$ cat config.mk
export PLATFORM = asap7
export DESIGN_NAME = pipe_ctrl_flat
export DESIGN_NICKNAME = d
export VERILOG_FILES = /design/src/rtl/pipe_ctrl_pkg.sv /design/src/rtl/pipe_ctrl_if.sv /design/src/rtl/pipe_hold_wdog.sv /design/src/rtl/pipe_ctrl.sv /design/src/flat_wrapper.sv
export SDC_FILE = /design/constraint.sdc
export NUM_CORES = 1
export LEC_CHECK = 0
export ABC_AREA = 1
export BUFFER_PORTS_ARGS = -buffer_cell BUFx2_ASAP7_75t_R
export CAP_MARGIN = 20
export CORE_MARGIN = 1.5
export CORE_UTILIZATION = 36
export CORNER = TC
export CTS_CLUSTER_SIZE = 28
export DETAILED_ROUTE_END_ITERATION = 8
export PLACE_DENSITY = 0.92
export SYNTH_ARGS = -nofsm -noshare
export SYNTH_HDL_FRONTEND = slang
export SYNTH_SLANG_ARGS = --single-unit
$ cat constraint.sdc
# times in ps, capacitances in fF
create_clock -name clk -period 250 [get_ports clk]
set_input_delay 25 -clock clk [delete_from_list [all_inputs] [get_ports clk]]
set_output_delay 25 -clock clk [all_outputs]
set_load 1 [all_outputs]
$ cat src/rtl/pipe_ctrl_pkg.sv
// Shared pipeline-hold definitions: hold levels, controller state encoding and
// the level-combining helper used by pipe_ctrl and the pipe registers.
package pipe_ctrl_pkg;

  typedef logic [2:0] hold_lvl_t;

  // Downstream registers treat any level >= HOLD_IF as a hold of that stage
  localparam hold_lvl_t HOLD_NONE = 3'b000;
  localparam hold_lvl_t HOLD_PC   = 3'b001;
  localparam hold_lvl_t HOLD_IF   = 3'b010;
  localparam hold_lvl_t HOLD_ID   = 3'b011;

  typedef enum logic [0:0] {
    ST_IDLE  = 1'b0,
    ST_FLUSH = 1'b1
  } pipe_state_t;

  function automatic hold_lvl_t hold_max(input hold_lvl_t a, input hold_lvl_t b);
    return (a > b) ? a : b;
  endfunction

endpackage

$ cat src/rtl/pipe_ctrl_if.sv
// Jump/stall request and hold/redirect response bundle between execute,
// the hazard sources and the pipeline controller.
interface pipe_ctrl_if;
  import pipe_ctrl_pkg::*;

  logic        jump_req_i;
  logic [31:0] jump_addr_i;
  logic        hold_ex_req_i;
  logic        hold_int_req_i;
  logic        hold_bus_req_i;
  hold_lvl_t   hold_flag_o;
  logic        jump_flag_o;
  logic [31:0] jump_addr_o;
  logic        hold_timeout_o;

  modport master (
    output jump_req_i, jump_addr_i, hold_ex_req_i, hold_int_req_i, hold_bus_req_i,
    input  hold_flag_o, jump_flag_o, jump_addr_o, hold_timeout_o
  );

  modport slave (
    input  jump_req_i, jump_addr_i, hold_ex_req_i, hold_int_req_i, hold_bus_req_i,
    output hold_flag_o, jump_flag_o, jump_addr_o, hold_timeout_o
  );

endinterface

$ cat src/rtl/pipe_hold_wdog.sv
// Full-pipeline hold watchdog: counts consecutive stall cycles, saturating at
// LIMIT, and raises a sticky timeout flag when the count reaches LIMIT.
module pipe_hold_wdog #(
  parameter int unsigned LIMIT = 1024
) (
  input  logic clk,
  input  logic rst_n,
  input  logic stall_i,
  output logic timeout_o
);

  localparam logic [15:0] LIMIT_W = 16'(LIMIT);

  logic [15:0] cnt_r;
  logic        timeout_r;

  // Stall-run counter with saturation; sticky flag set as the count lands on LIMIT
  always_ff @(posedge clk or negedge rst_n) begin
    if (!rst_n) begin
      cnt_r     <= 16'd0;
      timeout_r <= 1'b0;
    end else begin
      if (stall_i) begin
        if (cnt_r != LIMIT_W) begin
          cnt_r <= cnt_r + 16'd1;
        end
        if (cnt_r >= (LIMIT_W - 16'd1)) begin
          timeout_r <= 1'b1;
        end
      end else begin
        cnt_r <= 16'd0;
      end
    end
  end

  assign timeout_o = timeout_r;

endmodule

$ cat src/rtl/pipe_ctrl.sv
// Pipeline hold/redirect controller: jump flush FSM plus stall level merge.
// Define PIPE_CTRL_WDOG_EN to include the full-pipeline hold watchdog.
module pipe_ctrl
  import pipe_ctrl_pkg::*;
#(
  parameter int unsigned FLUSH_CYCLES = 2,
  parameter int unsigned WDOG_LIMIT   = 1024
) (
  input  logic        clk,
  input  logic        rst_n,
  pipe_ctrl_if.slave  bus
);

  localparam logic       FLUSH_MULTI  = (FLUSH_CYCLES > 32'd1);
  localparam logic [3:0] FLUSH_RELOAD = FLUSH_MULTI ? 4'(FLUSH_CYCLES - 32'd2) : 4'd0;

  if ((FLUSH_CYCLES < 32'd1) || (FLUSH_CYCLES > 32'd15)) begin : g_bad_flush
    $error("pipe_ctrl: FLUSH_CYCLES out of range 1..15");
  end
  if ((WDOG_LIMIT < 32'd2) || (WDOG_LIMIT > 32'd65535)) begin : g_bad_wdog
    $error("pipe_ctrl: WDOG_LIMIT out of range 2..65535");
  end

  pipe_state_t state_r;
  logic [3:0]  flush_cnt_r;
  hold_lvl_t   flush_lvl_s;
  hold_lvl_t   stall_lvl_s;
  logic        stall_full_s;

  // Flush sequencer: a jump (re)arms the countdown, stalls never freeze it
  always_ff @(posedge clk or negedge rst_n) begin
    if (!rst_n) begin
      state_r     <= ST_IDLE;
      flush_cnt_r <= 4'd0;
    end else if (bus.jump_req_i) begin
      if (FLUSH_MULTI) begin
        state_r     <= ST_FLUSH;
        flush_cnt_r <= FLUSH_RELOAD;
      end else begin
        state_r     <= ST_IDLE;
        flush_cnt_r <= 4'd0;
      end
    end else begin
      case (state_r)
        ST_IDLE: begin
          state_r     <= ST_IDLE;
          flush_cnt_r <= 4'd0;
        end
        ST_FLUSH: begin
          if (flush_cnt_r == 4'd0) begin
            state_r <= ST_IDLE;
          end else begin
            flush_cnt_r <= flush_cnt_r - 4'd1;
          end
        end
        default: begin
          state_r     <= ST_IDLE;
          flush_cnt_r <= 4'd0;
        end
      endcase
    end
  end

  // Flush and stall levels; a multi-cycle op or interrupt entry freezes everything
  always_comb begin
    flush_lvl_s = HOLD_NONE;
    stall_lvl_s = HOLD_NONE;
    if (bus.jump_req_i || (state_r == ST_FLUSH)) begin
      flush_lvl_s = HOLD_IF;
    end else begin
      flush_lvl_s = HOLD_NONE;
    end
    if (bus.hold_ex_req_i || bus.hold_int_req_i) begin
      stall_lvl_s = HOLD_ID;
    end else if (bus.hold_bus_req_i) begin
      stall_lvl_s = HOLD_PC;
    end else begin
      stall_lvl_s = HOLD_NONE;
    end
  end

  assign stall_full_s    = (stall_lvl_s == HOLD_ID);
  assign bus.hold_flag_o = hold_max(flush_lvl_s, stall_lvl_s);
  assign bus.jump_flag_o = bus.jump_req_i;
  assign bus.jump_addr_o = bus.jump_req_i ? bus.jump_addr_i : 32'h0000_0000;

`ifdef PIPE_CTRL_WDOG_EN
  pipe_hold_wdog #(
    .LIMIT (WDOG_LIMIT)
  ) u_wdog (
    .clk       (clk),
    .rst_n     (rst_n),
    .stall_i   (stall_full_s),
    .timeout_o (bus.hold_timeout_o)
  );
`else
  logic unused_s;
  assign unused_s           = stall_full_s;
  assign bus.hold_timeout_o = 1'b0;
`endif

endmodule

$ cat src/flat_wrapper.sv
// flat-port wrapper written by rule: the top's interface ports become plain ports
module pipe_ctrl_flat import pipe_ctrl_pkg::*;
#(
  parameter int unsigned FLUSH_CYCLES = 2,
  parameter int unsigned WDOG_LIMIT   = 1024
)
  (clk, rst_n, bus_jump_req_i, bus_jump_addr_i, bus_hold_ex_req_i, bus_hold_int_req_i, bus_hold_bus_req_i, bus_hold_flag_o, bus_jump_flag_o, bus_jump_addr_o, bus_hold_timeout_o);
  pipe_ctrl_if bus_i ();
  input  logic clk;
  input  logic rst_n;
  input wire logic [$bits(bus_i.jump_req_i)-1:0] bus_jump_req_i;
  input wire logic [$bits(bus_i.jump_addr_i)-1:0] bus_jump_addr_i;
  input wire logic [$bits(bus_i.hold_ex_req_i)-1:0] bus_hold_ex_req_i;
  input wire logic [$bits(bus_i.hold_int_req_i)-1:0] bus_hold_int_req_i;
  input wire logic [$bits(bus_i.hold_bus_req_i)-1:0] bus_hold_bus_req_i;
  output wire logic [$bits(bus_i.hold_flag_o)-1:0] bus_hold_flag_o;
  output wire logic [$bits(bus_i.jump_flag_o)-1:0] bus_jump_flag_o;
  output wire logic [$bits(bus_i.jump_addr_o)-1:0] bus_jump_addr_o;
  output wire logic [$bits(bus_i.hold_timeout_o)-1:0] bus_hold_timeout_o;
  assign bus_i.jump_req_i = bus_jump_req_i;
  assign bus_i.jump_addr_i = bus_jump_addr_i;
  assign bus_i.hold_ex_req_i = bus_hold_ex_req_i;
  assign bus_i.hold_int_req_i = bus_hold_int_req_i;
  assign bus_i.hold_bus_req_i = bus_hold_bus_req_i;
  assign bus_hold_flag_o = bus_i.hold_flag_o;
  assign bus_jump_flag_o = bus_i.jump_flag_o;
  assign bus_jump_addr_o = bus_i.jump_addr_o;
  assign bus_hold_timeout_o = bus_i.hold_timeout_o;
  pipe_ctrl #(.FLUSH_CYCLES(FLUSH_CYCLES), .WDOG_LIMIT(WDOG_LIMIT)) u_core (.clk(clk), .rst_n(rst_n), .bus(bus_i));
endmodule
**After elaboration in Yosys (flattened, before gate mapping)**

Cells that the tools add are included.

- Bits in registers: 5
- Bits of input ports: 38
- Logic and storage cells: 20

- $add $sub $neg: 1
- Order comparisons: 1
- Eq/ne operators: 1
- Multiplexer cells: 11
- Bitwise gates (word level): 1
- Reductions and logical operators: 3

Operators by type and width:

| kind | number |
|---|---|
| $mux W32 | 1 |
| $mux W4 | 2 |
| $pmux W4 S2 | 1 |
| $mux W3 | 2 |
| $logic_not A4 Y1 | 1 |
| $sub A4 B1 Y4 const B | 1 |
| $gt A2 B3 Y1 | 1 |
| $mux W1 | 3 |
| $ne A3 B3 Y1 const B | 1 |
| $logic_or A1 B1 Y1 | 2 |
| $mux W2 | 1 |
| $pmux W1 S2 | 1 |
| $not A1 Y1 | 1 |

**Depth between registers and ports, before layout**

Gate-level depths: netlist (run 1).

- Depth after elaboration: 4
- Depth in mapped cells: 5
- Depth with buffers taken out: 4

**Worst setup path before layout (run 1)**

OpenSTA, ideal clock, no wires.

- Path kind: register to register
- Start point: register u_core.flush_cnt_r[0]
- End point: register u_core.flush_cnt_r[2]
- Arrival: 141.0 ps
- Setup slack: 85.2 ps
- Cell stages (with the launch flop): 4
- Path buffers: 0
- Cell sequence: DFFASRHQNx1 -> NAND2x1 -> XNOR2x2 -> NOR2x1

- Word-level cells in the longest chain between the ends: 4

RTL lines:

| item | line | RTL |
|---|---|---|
| start, declared | pipe_ctrl.sv:25 | `logic [3:0] flush_cnt_r;` |
| start signal, assigned | pipe_ctrl.sv:53 | `flush_cnt_r <= flush_cnt_r - 4'd1;` |
| $sub A4 B1 Y4 | pipe_ctrl.sv:53 |  |
| $mux W4 | pipe_ctrl.sv:50 | `if (flush_cnt_r == 4'd0) begin` |
| $pmux W4 S2 | pipe_ctrl.sv:44 | `case (state_r)` |
| $mux W4 | pipe_ctrl.sv:35 | `end else if (bus.jump_req_i) begin` |

Several ways; a longest one is shown, not always the timed one. The select of a mux whose other input is x is not followed.
A chain may end at the register's enable or synchronous reset.

**Worst setup path after layout (run 1)**

- Start point: register u_core.state_r
- End point: output bus_hold_flag_o[0]

- Word-level cells in the longest chain between the ends: 4

RTL lines:

| item | line | RTL |
|---|---|---|
| start, declared | pipe_ctrl.sv:24 | `pipe_state_t state_r;` |
| start signal, assigned | pipe_ctrl.sv:33 | `state_r <= ST_IDLE;` |
| start signal, assigned | pipe_ctrl.sv:37 | `state_r <= ST_FLUSH;` |
| start signal, assigned | pipe_ctrl.sv:40 | `state_r <= ST_IDLE;` |
| $logic_or A1 B1 Y1 | pipe_ctrl.sv:68 | `if (bus.jump_req_i \|\| (state_r == ST_FLUSH)) begin` |
| $mux W2 | pipe_ctrl.sv:68 |  |
| $gt A2 B3 Y1 | pipe_ctrl_pkg.sv:19 | `return (a > b) ? a : b;` |
| $mux W3 | pipe_ctrl_pkg.sv:19 |  |
| end, declared | flat_wrapper.sv:16 | `output wire logic [$bits(bus_i.hold_flag_o)-1:0] bus_hold_flag_o;` |

Every way passes these cells.

==> impl_metrics.ini, run 1 <==
[route]
drtIter0Drc = 10
viasPerCell = 4.67
drcViolationCount = 0
drt-wirelength-per-cell_um = 1.56
ant_nets = 0
vias = 817
routed_wl_um = 273
drtPass1Iterations = 2

[worst_setup_path]
crit_arrival_ps = 186
endpoint_kind = output port
crit_chain = INVx1 > NOR2x1 > AO21x1 > BUFx2
crit_path_start_kind = register
worst_path_max_delay_cell = DFFASRHQNx1
cpPeakStageDelay_ps = 63
cp_max_fo = 2
crit_type = register to output port
cp.required_ps = 225

[clocking]
clk_root_buffer_cell = BUFx2
cts_sinks = 5
htreeDepth = 1
clkTransAtPathRegs_ps = 13
cts_buffers = 3
cts_setup_buffers = 0
cts_max_path_buffers = 2
cts_tree = built
clk_latency_ps = 36

[power]
vdd_drop_max_v = 0.00254
leakage_nw = 11.1
cellPowerDensity_nw_per_um2 = 8680

[placement]
placed_cell_area_um2 = 13.2
dp_slack_ps = 52.1
place_congestion = 0.510
io_buffer_count = 72
dp_hpwl_um = 256

[finish]
most-common-layout-cells = BUFx2, AND2x2, NOR2x1, DFFASRHQNx1, TIEHIx1
antenna_cells = 0
nets = 182
drive_above_1_share_pct = 80.4
syn_to_final_growth_pct = 84.9
final_common_cell = BUFx2
finish.instance_area_um2 = 13.6

[sta]
fmax_mhz = 4750
fin_ws_ps = 39.4
worst_pin_slew_ps = 109
finalSetupTns_ps = 0
slew-limit-headroom_pct = 66.0
skew_ps = 2.27
setup_viol = 0
min_period_ps = 211
fin_crit_sh_pct = 84.2
hold_viol = 0
final_max_slew_viol_count = 0
rsz0062_at_grt = false
whs_ps = 10.9

[floorplanning]
std_cell_rows = 16
coreArea_um2 = 19.4
die_h_um = 7.52
initial_core_util_pct = 38.0
ios = 75
dieWidth_um = 7.52
dieArea_um2 = 56.6

[grt]
grt_pass1_wl_um = 409
grt_max_degree = 38
overflow = 0
track_usage_pct = 5.79
grt_pass1_vias = 823

[synth]
synth_cell_types = 19
ys_seq_area_share_pct = 25.7
syn_avg_cell_area_um2 = 0.110
ys.warnings.count = 1
synthCells = 67
synth-seq-cells = 5
synth_area_um2 = 7.36

[flow_run]
drv_cap = 0

[worst_hold_path]
hp-class = primary input to async pin

[outcome]
status = complete, no violations
## layer usage
metal	share of wire [%]	wire length, um	vias to the layer above	GRT usage (%)
M5	15	42	0	5.04
M4	15	41	46	3.23
M3	42	115	78	10.9
M6	0	0	0	0
M7	0	0	-	0
M1	-	-	337	-
M2	27	74	356	9.59
## cells by family (layout without fill, tap and decap cells)
group | count (synthesis) | after routing | share of synthesized area (%)
AND/OR/NAND/NOR | 45 | 45 | 55.2
buffers and inverters | 11 | 82 | 10.7
flip-flops | 5 | 5 | 25.7
other | 2 | 7 | 1.19
AO/OA/AOI/OAI | 2 | 2 | 2.77
XOR/XNOR | 2 | 2 | 4.36
## worst max-delay path, delay by kind of cell, from the launching register on
family,cells,cell delay [ps]
AO/OA/AOI/OAI,1,30
buffers and inverters,2,39
flip-flops,1,63
AND/OR/NAND/NOR,1,17
## path summary, 6_finish.rpt
| check | startpoint | endpoint | slack [ps] | depth (start not counted) |
|---|---|---|---|---|
| hold reg to reg | u_core.flush_cnt_r[3]$_DFFE_PN0P_ | u_core.flush_cnt_r[3]$_DFFE_PN0P_ | 77 | 2 |
| hold / removal | rst_n | u_core.flush_cnt_r[1]$_DFFE_PN0P_ | 11 | 3 |
| min in group clk | bus_jump_req_i | u_core.state_r$_DFF_PN0_ | 60 | 3 |
| setup / recovery | u_core.state_r$_DFF_PN0_ | bus_hold_flag_o[0] | 39 | 4 |
| max in group asynchronous | rst_n | u_core.flush_cnt_r[3]$_DFFE_PN0P_ | 222 | 3 |
| setup reg to reg | u_core.flush_cnt_r[0]$_DFFE_PN0P_ | u_core.flush_cnt_r[2]$_DFFE_PN0P_ | 80 | 3 |
## what timing repair did
item                                   CTS  global route
hold buffers                             2             0
resized for setup                        0             0
endpoints found under the hold margin    5             0
## layout make-up
class	instances	area, um^2
Inverter	4	0.204
Sequential cell	5	1.90
Tap cell	32	0.933
Clock buffer	4	0.292
Multi-Input combinational cell	49	4.59
Fill cell	126	5.74
Timing Repair Buffer	74	5.39
Tie cell	7	0.306
## per-stage QoR
stage          cells  total power [mW]  util, %
2_1_floorplan     72            0.0709        -
3_3_place_gp     169            0.0908     68.1
3_5_place_dp     169            0.0924     68.1
4_1_cts          175             0.119     70.3
5_1_grt          175             0.123     70.3
6_report         175             0.118     70.3
## state kept, by name, indices dropped and copies added, names as in the netlist
| signal | cells |
|---|---|
| u_core.state_r | 1 |
| u_core.flush_cnt_r | 4 |
## power by group
group	switching, mW	leakage [nW]	internal, mW
logic	0.0261	10.0	0.0346
registers	0.00599	0.775	0.0253
clock network	0.0101	0.273	0.0160
## synth_stat cells
| cell | count | area (um^2) |
|---|---|---|
| NAND3x1 | 1 | 0.160 |
| TIELOx1 | 1 | 0.0437 |
| AND2x2 | 32 | 2.80 |
| OAI21x1 | 1 | 0.117 |
| INVx1 | 3 | 0.131 |
| DFFASRHQNx1 | 5 | 1.90 |
| INVx3 | 1 | 0.0729 |
| TIEHIx1 | 1 | 0.0437 |
| OR3x1 | 1 | 0.0875 |
| XNOR2x2 | 1 | 0.160 |
| NAND2x1 | 1 | 0.0875 |
| BUFx2 | 6 | 0.437 |
| NOR2x1 | 7 | 0.612 |
| BUFx6f | 1 | 0.146 |
| AO21x1 | 1 | 0.0875 |
| XOR2x2 | 1 | 0.160 |
| NAND2x2 | 1 | 0.146 |
| OR2x2 | 1 | 0.0875 |
| AND3x1 | 1 | 0.0875 |
Note: power is estimated with default switching activity, not from simulation.
==> run 2, diff against run 1 <==
- CORE_UTILIZATION: 36 -> 30
- PLACE_DENSITY: 0.92 -> 0.83
- clock period: 250 -> 180 ps (I/O delays scaled with it)
==> impl_metrics.ini, run 2 (synthesis gave the netlist of run 1 again) <==
[outcome]
status = complete, but fails checks
violations = negative setup slack

[grt]
overflow = 0
grt_pass1_vias = 899
grt_pass1_wl_um = 425
track_usage_pct = 5.64
grt_max_degree = 22

[clocking]
htreeDepth = 1
clk_root_buffer_cell = BUFx2
cts_max_path_buffers = 2
clk_latency_ps = 36
cts_tree = built
cts_sinks = 5
clkTransAtPathRegs_ps = 12
cts_buffers = 3

[placement]
dp_slack_ps = 7.42
place_inst = 172
place_congestion = 0.487
dp_hpwl_um = 267
io_buffer_count = 72

[power]
leakage_nw = 11.5
cellPowerDensity_nw_per_um2 = 12200
vdd_drop_max_v = 0.00361

[finish]
nets = 185
top_regs = u_core.flush_cnt_r x4, u_core.state_r x1
largest_register = u_core.flush_cnt_r
drive_above_1_share_pct = 80.8
most-common-layout-cells = BUFx2, AND2x2, NOR2x1
final_common_cell = BUFx2
antenna_cells = 0
final_util_pct = 61.9
largest_register_ffs = 4
layout.cells.non_filler = 180
syn_to_final_growth_pct = 89.7

[route]
viasPerCell = 4.68
vias = 842
drtIter0Drc = 16
drtPass1Iterations = 2
drcViolationCount = 0
drt-wirelength-per-cell_um = 1.60
ant_nets = 0
routed_wl_um = 288

[sta]
whs_ps = 6.14
fin_crit_sh_pct = 108
fin_ws_ps = -13.7
worst_pin_slew_ps = 60.8
final_max_slew_viol_count = 0
rsz0062_at_grt = true
fmax_mhz = 5160
hold_viol = 0
setup_viol = 2
min_period_ps = 194
slew-limit-headroom_pct = 81.0
skew_ps = 1.59

[floorplanning]
std_cell_rows = 17
initial_core_util_pct = 32.6
die_h_um = 7.95
dieArea_um2 = 63.3
ios = 75
coreArea_um2 = 22.6
dieWidth_um = 7.95

[worst_setup_path]
crit_type = register to output port
worst_path_max_delay_cell = DFFASRHQNx1
cpPeakStageDelay_ps = 61
cp.required_ps = 162
cp_max_fo = 2
endpoint_kind = output port
crit_chain = INVx1 > NOR2x1 > AO21x1 > BUFx3
crit_path_start_kind = register
crit_arrival_ps = 176

[flow_run]
drv_cap = 0

[worst_hold_path]
hp-class = primary input to async pin
## run 2: cell type report
cell class | count | area, um^2
clock buffer | 4 | 0.292
fill | 137 | 8.59
inverter | 4 | 0.204
multi-input combinational | 49 | 4.59
sequential | 5 | 1.90
tap | 34 | 0.991
tie | 7 | 0.306
timing repair buffer | 77 | 5.69
## run 2: routing by layer
metal | wire length, um | GRT usage [%] | part of all wire (%)
M4 | 48 | 3.18 | 17
M2 | 71 | 9.15 | 25
M7 | 0 | 0 | 0
M6 | 0 | 0 | 0
M5 | 44 | 3.92 | 15
M3 | 123 | 11.5 | 43
## run 2: where the power goes
group	switching, mW	internal, mW
clock	0.0137	0.0222
sequential	0.00820	0.0351
combinational	0.0380	0.0532
total	0.0599	0.111
## run 2: per-stage QoR
stage	TNS [ps]	power, mW	area, um^2
final	-13.8	0.170	14.0
after global routing	-25.7	0.178	14.0
after CTS	-21.1	0.168	13.9
after detailed placement	0	0.129	13.3
after global placement	0	0.127	13.3
after floorplan	0	0.0985	7.58
## run 2: final timing paths
kind,to,from,slack [ps],cells past startpoint
min,u_core.state_r$_DFF_PN0_,rst_n,6,3
max reg2reg,u_core.flush_cnt_r[2]$_DFFE_PN0P_,u_core.flush_cnt_r[0]$_DFFE_PN0P_,12,3
max in group asynchronous,u_core.flush_cnt_r[2]$_DFFE_PN0P_,rst_n,159,3
min in group clk,u_core.flush_cnt_r[3]$_DFFE_PN0P_,bus_jump_req_i,41,3
min reg2reg,u_core.flush_cnt_r[3]$_DFFE_PN0P_,u_core.flush_cnt_r[3]$_DFFE_PN0P_,75,2
max,bus_hold_flag_o[0],u_core.state_r$_DFF_PN0_,-14,4
## run 2: timing repair
| item | in CTS | in global routing |
|---|---|---|
| gates cloned | 0 | 0 |
| pin swaps | 1 | 0 |
| resized for setup | 2 | 0 |
| setup endpoints to repair | 2 | 2 |
| setup buffers | 1 | 1 |
| endpoints found under the hold margin | 5 | 0 |
| hold buffers | 2 | 0 |
## run 2: critical path: cells and delay by family (launching register included)
kind	cells	cell delay [ps]
DFF	1	61
AOI/OAI and AO/OA	1	25
buffers and inverters	2	38
and+or+nand+nor	1	15
==> run 3, diff against run 2 <==
- SKIP_LAST_GASP: not set -> 1
==> impl_metrics.ini, run 3 (synthesis gave the netlist of run 1 again) <==
[clocking]
cts_buffers = 3
clk_latency_ps = 36
cts_tree = built
cts_sinks = 5
cts_max_path_buffers = 2
clk_root_buffer_cell = BUFx2
clkTransAtPathRegs_ps = 12
htreeDepth = 1

[sta]
final_max_slew_viol_count = 0
rsz0062_at_grt = true
fin_ws_ps = -13.4
slew-limit-headroom_pct = 81.0
setup_viol = 2
fmax_mhz = 5170
hold_viol = 0
min_period_ps = 193
worst_pin_slew_ps = 60.7
skew_ps = 1.59
fin_crit_sh_pct = 107

[finish]
final_util_pct = 61.9
nets = 185
layout.cells.non_filler = 180
syn_to_final_growth_pct = 89.5
drive_above_1_share_pct = 80.8
most-common-layout-cells = BUFx2, AND2x2, NOR2x1, DFFASRHQNx1, TIEHIx1
top_regs = u_core.flush_cnt_r x4, u_core.state_r x1
antenna_cells = 0
largest_register = u_core.flush_cnt_r
largest_register_ffs = 4
final_common_cell = BUFx2
finish.instance_area_um2 = 14.0

[outcome]
status = complete, but fails checks
violations = negative setup slack

[grt]
grt_pass1_wl_um = 424
m3_usage_pct = 11.5
busiest_layer = M3
track_usage_pct = 5.63
grt_use_m2_pct = 9.09
grt_pass1_vias = 899
grt_max_degree = 22
gr-usage-m4_pct = 3.18
overflow = 0

[worst_setup_path]
crit_arrival_ps = 175
cp_max_fo = 2
crit_chain = INVx1 > NOR2x1 > AO21x1 > BUFx3
r2r_cells = 3
endpoint_kind = output port
cp.required_ps = 162
crit_end = bus_hold_flag_o[0]
cpPeakStageDelay_ps = 61
crit_type = register to output port
worst_path_max_delay_cell = DFFASRHQNx1
timing.rr.end = u_core.flush_cnt_r[2]$_DFFE_PN0P_
rrSetupSlack_ps = 12
crit_path_start_kind = register
r2r-start = u_core.flush_cnt_r[0]$_DFFE_PN0P_
startpoint = u_core.state_r$_DFF_PN0_

[floorplanning]
ios = 75
dieWidth_um = 7.95
initial_core_util_pct = 32.6
coreArea_um2 = 22.6
die_h_um = 7.95
dieArea_um2 = 63.3
std_cell_rows = 17

[power]
cellPowerDensity_nw_per_um2 = 12200
vdd_drop_max_v = 0.00360
leakage_nw = 11.5

[route]
routed_wl_um = 288
vias = 846
drtIter0Drc = 16
drt-wirelength-per-cell_um = 1.60
ant_nets = 0
drtPass1Iterations = 2
viasPerCell = 4.70
drcViolationCount = 0

[placement]
placed_cell_area_um2 = 13.3
place_inst = 172
dp_hpwl_um = 267
place_congestion = 0.487
io_buffer_count = 72
dp_slack_ps = 7.42

[worst_hold_path]
hp-class = primary input to async pin

[flow_run]
drv_cap = 0
==> run 3: critical path, delay by kind of cell (launching register included) <==
kind            cells  cell delay, ps
flops               1              61
simple gates        1              15
buf+inv             2              38
compound gates      1              25
==> run 3: through the flow <==
step	TNS, ps	power (mW)	hold slack (ps)
floorplan	0	0.0985	-3.16
global placement	0	0.127	14.1
detailed placement	0	0.129	14.5
CTS	-22.3	0.168	5.18
global route	-26.8	0.178	5.52
finish	-14.1	0.170	5.92
==> run 3: worst min-delay path by stage <==
| stage | start | to |
|---|---|---|
| 2_1_floorplan | rst_n | u_core.flush_cnt_r[0]$_DFFE_PN0P_ |
| 6_report | rst_n | u_core.state_r$_DFF_PN0_ |
| 3_5_place_dp | rst_n | u_core.state_r$_DFF_PN0_ |
| 4_1_cts | rst_n | u_core.state_r$_DFF_PN0_ |
| 5_1_grt | rst_n | u_core.flush_cnt_r[0]$_DFFE_PN0P_ |
| 3_3_place_gp | rst_n | u_core.state_r$_DFF_PN0_ |
==> run 3: final cells by class <==
type / count / area [um^2]
Tie cell: 7 / 0.306
Multi-Input combinational cell: 49 / 4.59
Tap cell: 34 / 0.991
Timing Repair Buffer: 77 / 5.67
Clock buffer: 4 / 0.292
Fill cell: 136 / 8.60
Inverter: 4 / 0.204
Sequential cell: 5 / 1.90
==> run 3: metal layers <==
layer	vias up	routed length, um
M2	366	71
M5	0	45
M6	0	0
M1	343	-
M3	88	123
M4	49	48
M7	-	0
==> run 3: what timing repair did <==
action                                  in CTS  in global routing
endpoints found under the setup margin       2                  2
resized for setup                            1                  0
hold buffers                                 2                  0
hold endpoints to repair                     5                  0
pin swaps                                    1                  0
setup buffers                                1                  1
==> run 3: where the power goes <==
part / internal [mW] / switching (mW)
combinational: 0.0530 / 0.0379
sequential: 0.0351 / 0.00822
clock: 0.0222 / 0.0137
